==> src/rtl/matrix_c_unloader.sv <==
// matrix_c_unloader
//   Parallel-to-serial unloader for the matrix engine result matrix. A full
//   row*col*32 result bus is captured in one cycle. It is then streamed out as
//   32-bit words, word 0 first, over a valid/ready handshake. Word k is taken
//   from Data_in[(k+1)*32-1 -: 32], which is the slice a word loader fills.
//
//   Optional feature macro: MATRIX_C_LAST_EN adds the Last_C output.
//
// Parameters
//   row, col     matrix dimensions; N = row*col words, N >= 2
// Ports
//   clk          rising-edge clock
//   n_reset      asynchronous active-low reset
//   C_opcode     1 = capture Data_in (honoured only while idle)
//   Data_in      packed result matrix, N x 32 bits
//   Ready_C      consumer accepts Data_from_C this cycle
//   Data_from_C  outgoing word (0 while not valid)
//   Valid_C      Data_from_C holds a valid word
//   Busy_C       a captured matrix is not yet fully sent
//   Done_C       one-cycle pulse after the final word transfers
//   Last_C       (MATRIX_C_LAST_EN only) valid word is word N-1
module matrix_c_unloader #(
  parameter int row = 4,
  parameter int col = 4
) (
  input  logic                   clk,
  input  logic                   n_reset,
  input  logic                   C_opcode,
  input  logic [row*col*32-1:0]  Data_in,
  input  logic                   Ready_C,
  output logic [31:0]            Data_from_C,
  output logic                   Valid_C,
  output logic                   Busy_C,
  output logic                   Done_C
`ifdef MATRIX_C_LAST_EN
  ,
  output logic                   Last_C
`endif
);

  localparam int N  = row * col;
  localparam int IW = $clog2(N);
  localparam logic [IW-1:0] LAST_IDX = IW'(N - 1);

  typedef enum logic {IDLE = 1'b0, STREAM = 1'b1} state_t;

  state_t                state, state_nx;
  logic [IW-1:0]         idx, idx_nx;
  logic                  load;
  logic                  done_nx;
  logic                  done_q;
  logic [N-1:0][31:0]    din;
  logic [N-1:0][31:0]    cbuf;

  // Same bit layout as the flat bus: din[k] == Data_in[(k+1)*32-1 -: 32].
  assign din = Data_in;

  // Capture buffer, one 32-bit register per word. Loading is only possible
  // from IDLE, so the buffer never changes while a stream is in flight.
  for (genvar k = 0; k < N; k++) begin : g_word
    always_ff @(posedge clk or negedge n_reset) begin
      if (!n_reset)  cbuf[k] <= '0;
      else if (load) cbuf[k] <= din[k];
    end
  end

  always_ff @(posedge clk or negedge n_reset) begin
    if (!n_reset) begin
      state  <= IDLE;
      idx    <= '0;
      done_q <= 1'b0;
    end else begin
      state  <= state_nx;
      idx    <= idx_nx;
      done_q <= done_nx;
    end
  end

  always_comb begin
    state_nx = state;
    idx_nx   = idx;
    load     = 1'b0;
    done_nx  = 1'b0;
    case (state)
      IDLE: begin
        if (C_opcode) begin
          load     = 1'b1;
          idx_nx   = '0;
          state_nx = STREAM;
        end
      end
      STREAM: begin
        // C_opcode is deliberately not looked at here, even on the final
        // transfer; a reload can only happen on the following IDLE cycle.
        if (Ready_C) begin
          if (idx == LAST_IDX) begin
            idx_nx   = '0;
            state_nx = IDLE;
            done_nx  = 1'b1;
          end else begin
            idx_nx = idx + 1'b1;
          end
        end
      end
      default: state_nx = IDLE;
    endcase
  end

  // All outputs decode registered state only; Ready_C and C_opcode have no
  // combinational path to them, so a stalled word holds by construction.
  assign Valid_C     = (state == STREAM);
  assign Busy_C      = (state == STREAM);
  assign Done_C      = done_q;
  assign Data_from_C = Valid_C ? cbuf[idx] : 32'h0;

`ifdef MATRIX_C_LAST_EN
  assign Last_C = Valid_C && (idx == LAST_IDX);
`endif

endmodule

==> config.mk <==
export PLATFORM = asap7
export DESIGN_NAME = matrix_c_unloader
export DESIGN_NICKNAME = d
export VERILOG_FILES = /design/src/rtl/matrix_c_unloader.sv
export SDC_FILE = /design/constraint.sdc
export NUM_CORES = 1
export LEC_CHECK = 0
export CAP_MARGIN = 5
export CORE_ASPECT_RATIO = 0.6
export CORE_UTILIZATION = 60
export CORNER = WC
export DETAILED_ROUTE_END_ITERATION = 10
export DONT_BUFFER_PORTS = 1
export GPL_TIMING_DRIVEN = 0
export PLACE_DENSITY = 0.79
export SLEW_MARGIN = 10
export SYNTH_ARGS = -nofsm -noshare
export SYNTH_HDL_FRONTEND = slang
export SYNTH_SLANG_ARGS = --single-unit
==> constraint.sdc <==
# times in ps, capacitances in fF
create_clock -name clk -period 571 [get_ports clk]
set_input_delay 114.2 -clock clk [delete_from_list [all_inputs] [get_ports clk]]
set_output_delay 114.2 -clock clk [all_outputs]
set_load 2 [all_outputs]
-- Word-level counts from Yosys, hierarchy flattened
Cells that the tools add are included.
- word-level logic and storage cells: 41
- output and inout bits: 35
- register bits: 518
- bits of input ports: 516
- equality and inequality tests: 3
- multiplexer cells: 15
- $add $sub $neg: 1
- reduce and logical (&&, ||, !) cells: 1
- bitwise logic cells: 1
- magnitude comparators: 1
- operators with widths (cell ; number):
    binary-select mux 32 bit (select 4 bit) ; 1
    2-to-1 mux 32 bit ; 2
    2-to-1 mux 4 bit ; 3
    case mux 4 bit (2 select lines) ; 1
    2-to-1 mux 1 bit ; 7
    < comparator 4 x 5 -> 1 bit, second input constant ; 1
    adder 4 x 1 -> 4 bit, second input constant ; 1
    equality test 4 bit, second input constant ; 1
    inequality test 2 bit, second input constant ; 2
    case mux 1 bit (2 select lines) ; 1
    AND reduction 2 bit ; 1
    inverter 1 bit ; 1

-- Logic depth before layout (Yosys ltp)
Gate-level depths: netlist of run 1.
- depth in word-level cells: 4
- mapped depth: 7
- depth with buffers taken out: 5

-- Worst setup path after synthesis of run 1
No wires, ideal clock.
- path type: register -> output
- from: register idx[0]
- to: output port Data_from_C[6]
- cell stages (with the launch flop): 8
- setup slack: 79.0 ps
- arrival time: 377.8 ps
- required time: 456.8 ps
- cells stage by stage: DFFASRHQNx1 > BUFx6f > BUFx4f > AND2x2 > AO21x1 > AO22x1 > AO221x1 > OAI22x1
- longest elaborated chain between the ends: 3
- RTL lines (what ; line ; RTL):
    start: declaration ; 48 ; logic [IW-1:0] idx, idx_nx;
    start signal: assignment ; 74 ; idx <= idx_nx;
    binary-select mux 32 bit (select 4 bit) ; 114 ; assign Data_from_C = Valid_C ? cbuf[idx] : 32'h0;
    2-to-1 mux 32 bit (implied by the code) ; 114 ;
    2-to-1 mux 32 bit ; 114 ;
    end: declaration ; 31 ; output logic [31:0] Data_from_C,
No other way between the ends. The select of a mux whose other input is x is not followed.

-- Worst setup path after layout of run 1
- from: register idx[0]
- to: output port Data_from_C[22]
The elaborated chain is that of the path after synthesis.

==> impl_metrics.yaml, run 1 <==
run_status:
  outcome: "finished, violations left"
  violations: "slew limit, setup timing"
placed_design:
  post-place-ws_ps: -21.9
  port_buffers: 0
  place_area_um2: 400
  routabilityCongestion: 0.672
  dpl.hpwl_um: 9050
floorplanning:
  start_util_pct: 60.3
  fp.dieW_um: 34.1
  die_y_um: 21.3
  coreArea_um2: 615
  fp-row-count: 71
  io_pins: 551
  die_area_um2: 725
setup_path:
  rr_worst_depth: 7
  arrival_ps: 574
  path_class: "reg -> out"
  crit_path_start_kind: "flip-flop"
  end_kind: "output pin"
  required_ps: 457
  worst-path-max-fanout: 7
sta:
  drv_slew: 158
  fmax_mhz: 1450
  fin_crit_sh_pct: 121
  max_slew_margin_pct: -40.0
  finalClockSkew_ps: 15.7
  setup_ws_ps: -117
  period_needed_ps: 688
  rsz0062_at_grt: "yes"
  hold_viol: 0
  setup_violations: 32
  tightest_slew_ps: 448
  finalSetupTns_ps: -3555
clock_tree:
  htree_levels: 1
  cts_tree: "done"
  clk_pin_slew_ps: 28
  cts.sinks: 518
  cts_buffers: 26
  insertion_delay_ps: 146
  clockRootBuffer: "BUFx8"
  cts_buffer_depth: 3
synthesis:
  synth_seq_cells: 518
  synth_cells: 2448
  avgSynthCellArea_um2: 0.152
  yosysUniqueCellTypes: 24
  synth_area_um2: 371
  yosys_warnings: 1
  ys_seq_area_share_pct: 52.9
hold_path:
  worst_hold_path_type: "in -> async"
power:
  p_leak_uw: 4.65
  ir_drop_v: 0.00637
  power_density_nw_per_um2: 9980
  power.total_uw: 4910
cells_and_area:
  layout-drive-gt1-share_pct: 39.9
  fin_area_um2: 492
  layout_common_cells: "BUFx2 (1,156), AO21x1 (766), DFFASRHQNx1 (518), TIEHIx1 (518), NOR2x1 (512)"
  post-route-util_pct: 80.1
  fin_nets: 4559
  area_growth_pct: 32.7
  diodes: 0
  layout_commonest_cell: "BUFx2"
routing:
  wl_m2_um: 3460
  drt_iter0_drc: 1033
  dr.pass1.iters: 5
  vias: 33600
  avgRoutedWirePerCell_um: 3.08
  drt-total-wl_um: 13100
  ant_nets: 0
  viasPerCell: 7.93
  wl_m3_um: 5830
  m4WireLength_um: 2940
  drc: 0
grt:
  overflow: 0
  grt_pass1_wl_um: 17600
  grt_max_degree: 148
  grt_pass1_vias: 28300
  track_usage_pct: 20.0
flow_run:
  max-cap-violations: 0
## repair_timing
item	in CTS	in global routing
gates cloned	5	0
endpoints found under the hold margin	742	199
pin swaps	25	14
hold buffers	642	388
setup buffers	10	0
setup endpoints to repair	32	32
## critical path, stage by stage, from the launching register on
cell,delay [ps]
DFFASRHQNx1,94
BUFx6f,43
BUFx12f,35
BUFx12f,30
AND2x4,28
AO21x1,39
AO22x2,46
AO221x1,63
OAI22x1,42
## logic make-up after synthesis
family / synth area share, %
AO/OA/AOI/OAI: 24.3
buffers and inverters: 4.28
flip-flops: 52.9
other: 0.0118
AND/OR/NAND/NOR: 18.5
## stage by stage
stage,instances,hold WS [ps]
after global routing,4238,1.23
after global placement,3143,97.0
final,4238,7.52
after floorplan,2965,86.0
after detailed placement,3146,88.4
after CTS,3848,-30.8
## final timing paths
check	from	to	slack [ps]
min in group clk	Ready_C	idx[2]	10
max in group asynchronous	n_reset	cbuf[501]	126
hold / removal	n_reset	cbuf[324]	8
hold reg to reg	idx[3]	idx[3]	115
setup / recovery	idx[0]	Data_from_C[22]	-117
setup reg to reg	Busy_C	cbuf[272]	98
## metal layers
metal  up-vias  share of wire (%)  global-route usage [%]
M1       11000                  -                       -
M2       17500                 27                    44.9
M3        4401                 45                    35.8
M4         659                 23                    11.9
M5          15                6.1                    7.97
M6           2               0.14                       0
M7           -              0.031                       0
## state kept, by name, indices dropped and copies added (netlist names)
register and count:
Busy_C 1, cbuf 512, idx 4, Done_C 1
## layout make-up
type | count | area, um2
timing repair buffer | 1050 | 79.1
clock inverter | 8 | 0.948
tie | 518 | 22.7
tap | 178 | 5.19
sequential | 518 | 196
fill | 2442 | 123
multi-input combinational | 1722 | 160
inverter | 4 | 0.219
buffer | 203 | 18.0
clock buffer | 37 | 10.2
## Yosys cell counts
cell / n / share of area [%]
AND2x2: 235 / 5.5
AND3x1: 2 / 0.047
AO21x1: 776 / 18
AO221x1: 58 / 2.3
AO222x2: 6 / 0.28
AO22x1: 32 / 1.1
AOI22x1: 1 / 0.039
BUFx2: 160 / 3.1
BUFx3: 37 / 0.87
BUFx4f: 3 / 0.094
BUFx6f: 3 / 0.12
DFFASRHQNx1: 518 / 53
INVx1: 2 / 0.024
INVx2: 2 / 0.031
NAND2x1: 5 / 0.12
NOR2x1: 514 / 12
OA211x2: 26 / 0.82
OA21x2: 3 / 0.083
OA22x2: 1 / 0.039
OAI21x1: 2 / 0.063
OAI22x1: 32 / 1.3
OR2x2: 28 / 0.66
OR3x1: 1 / 0.024
TIEHIx1: 1 / 0.012
## where the power goes
| part | switching (uW) | total (uW) | internal [uW] | leakage (uW) |
|---|---|---|---|---|
| combinational | 1050 | 2450 | 1400 | 3.07 |
| sequential | 343 | 1870 | 1520 | 1.35 |
| clock | 294 | 596 | 301 | 0.231 |
| total | 1680 | 4910 | 3230 | 4.65 |
Note: power is estimated with default switching activity, not from simulation.
==> run 2, diff against run 1 <==
Settings changed: RECOVER_POWER set to 25, SETUP_SLACK_MARGIN set to 30.0.
==> run 2 against run 1 <==
  * The flow finishes with violations (capacitance limit, slew limit, setup timing)
  * Critical path depth shrank 3
  * Final area decreased by 0.29%
  * First-iteration DRC count shrank 4.4%
  * Clock power about the same
  * Global-route usage unchanged
  * Sequential share of layout area grew 0.12 points
  * Worst hold slack worse by 1.7 ps
  * Utilization fell by 0.23 points
  * Sequential power hardly changed
  * Maximum frequency is 5.7% lower
  * Critical path type is now in -> async
  * Largest power group unchanged
==> impl_metrics.yaml, run 2 (synthesis gave the netlist of run 1 again) <==
power:
  combPwrFrac_pct: 49.8
  p_int_uw: 3230
  sw_frac_of_total_pct: 34.3
  ir_drop_v: 0.00639
  p_leak_uw: 4.61
  power.total_uw: 4910
  p_seq_share_pct: 38.0
  p_switching_uw: 1680
  p_clk_share_pct: 12.1
  power_density_nw_per_um2: 10000
cells_and_area:
  reg_top3: "cbuf: 512 flops, idx: 4 flops"
  num-fill-cells: 2452
  area_growth_pct: 32.3
  diodes: 0
  fin_nets: 4559
  layout_commonest_cell: "BUFx2"
  layoutNonFillerInstCount: 4238
  layout-drive-gt1-share_pct: 39.9
  layout_common_cells: "BUFx2 (1,159), AO21x1 (766), DFFASRHQNx1 (518), TIEHIx1 (518), NOR2x1 (512)"
  post-route-util_pct: 79.8
  top_register: "cbuf"
  largest_reg_flops: 512
sta:
  period_needed_ps: 730
  drv_slew: 451
  hold_viol: 0
  setup_violations: 257
  fin_crit_sh_pct: 128
  max_slew_margin_pct: -150
  finalSetupTns_ps: -25940
  tightest_slew_ps: 799
  fmax_mhz: 1370
  finalClockSkew_ps: 15.3
  setup_ws_ps: -159
  rsz0062_at_grt: "yes"
routing:
  dr.pass1.iters: 7
  drc: 0
  drt-total-wl_um: 13100
  drt_iter0_drc: 988
  viasPerCell: 7.92
  ant_nets: 0
  avgRoutedWirePerCell_um: 3.08
  vias: 33600
clock_tree:
  cts_tree: "done"
  insertion_delay_ps: 146
  cts.sinks: 518
  clk_pin_slew_ps: 28
  htree_levels: 1
  cts_buffer_depth: 3
  clockRootBuffer: "BUFx8"
  cts_buffers: 26
floorplanning:
  io_pins: 551
  die_y_um: 21.3
  fp.dieW_um: 34.1
  coreArea_um2: 615
  fp-row-count: 71
  start_util_pct: 60.3
  die_area_um2: 725
hold_path:
  worst_hold_path_type: "in -> async"
placed_design:
  port_buffers: 0
  dpl.hpwl_um: 9050
  routabilityCongestion: 0.672
  placedCellCount: 3146
  post-place-ws_ps: -21.9
run_status:
  violations: "capacitance limit, slew limit, setup timing"
  outcome: "finished, violations left"
setup_path:
  required_ps: 734
  end_kind: "async pin"
  path_class: "in -> async"
  crit_path_start_kind: "primary input"
  arrival_ps: 893
  worst-path-max-fanout: 147
grt:
  overflow: 0
  grt_pass1_vias: 28300
  grt_pass1_wl_um: 17600
  grt_max_degree: 148
  track_usage_pct: 20.0
flow_run:
  max-cap-violations: 1
==> run 2: path summary, 6_finish.rpt <==
path,depth (start not counted),from,to,slack (ps)
setup reg to reg,7,Busy_C,cbuf[272],96
setup / recovery,5,n_reset,cbuf[501],-159
hold reg to reg,2,idx[3],idx[3],115
min in group clk,3,Ready_C,idx[2],13
hold / removal,3,n_reset,cbuf[325],6
max in group clk,8,idx[0],Data_from_C[22],-117
==> run 2: metrics by stage <==
step,cell area (um2),hold slack [ps]
2_1_floorplan,394,86.0
3_5_place_dp,400,88.4
5_1_grt,491,-0.127
6_report,491,5.77
3_3_place_gp,399,97.0
4_1_cts,463,-30.8
==> run 2: metal layers <==
metal / GRT usage (%) / part of all wire (%) / wire length (um) / vias to the layer above
M5: 7.97 / 6.1 / 793 / 16
M4: 11.9 / 23 / 2950 / 647
M3: 35.8 / 45 / 5850 / 4456
M6: 0 / 0.13 / 17 / 2
M7: 0 / 0.031 / 4 / -
M2: 44.9 / 26 / 3460 / 17500
M1: - / - / - / 11000
==> run 2: power by group through the flow <==
stage	logic (uW)	clock network (uW)	registers, uW
after floorplan	1490	0	1800
after global placement	1760	0	1850
after detailed placement	1790	0	1860
after CTS	2170	588	1840
after global routing	2510	613	1880
final	2450	597	1870
==> run 2: repair_timing <==
item / CTS / global route
gates cloned: 5 / 0
hold buffers: 642 / 388
endpoints found under the setup margin: 32 / 32
setup buffers: 10 / 0
pin swaps: 25 / 14
endpoints found under the hold margin: 742 / 199
==> run 2: worst max-delay path, cell delays in order <==
cell and delay, ps:
BUFx2 20, BUFx2 25, BUFx2 39, BUFx3 261, BUFx24 184
==> run 2: cell type report <==
| cell class | count | area, um2 | area share [%] |
|---|---|---|---|
| flip-flops and latches | 518 | 196 | 40.0 |
| multi-input cells | 1722 | 160 | 32.5 |
| repair buffers | 1050 | 77.6 | 15.8 |
| tie cells | 518 | 22.7 | 4.62 |
| plain buffers | 203 | 18.0 | 3.66 |
| clock buffers | 37 | 10.2 | 2.07 |
| well taps | 178 | 5.19 | 1.06 |
| clock inverters | 8 | 0.948 | 0.193 |
| inverters | 4 | 0.219 | 0.0446 |
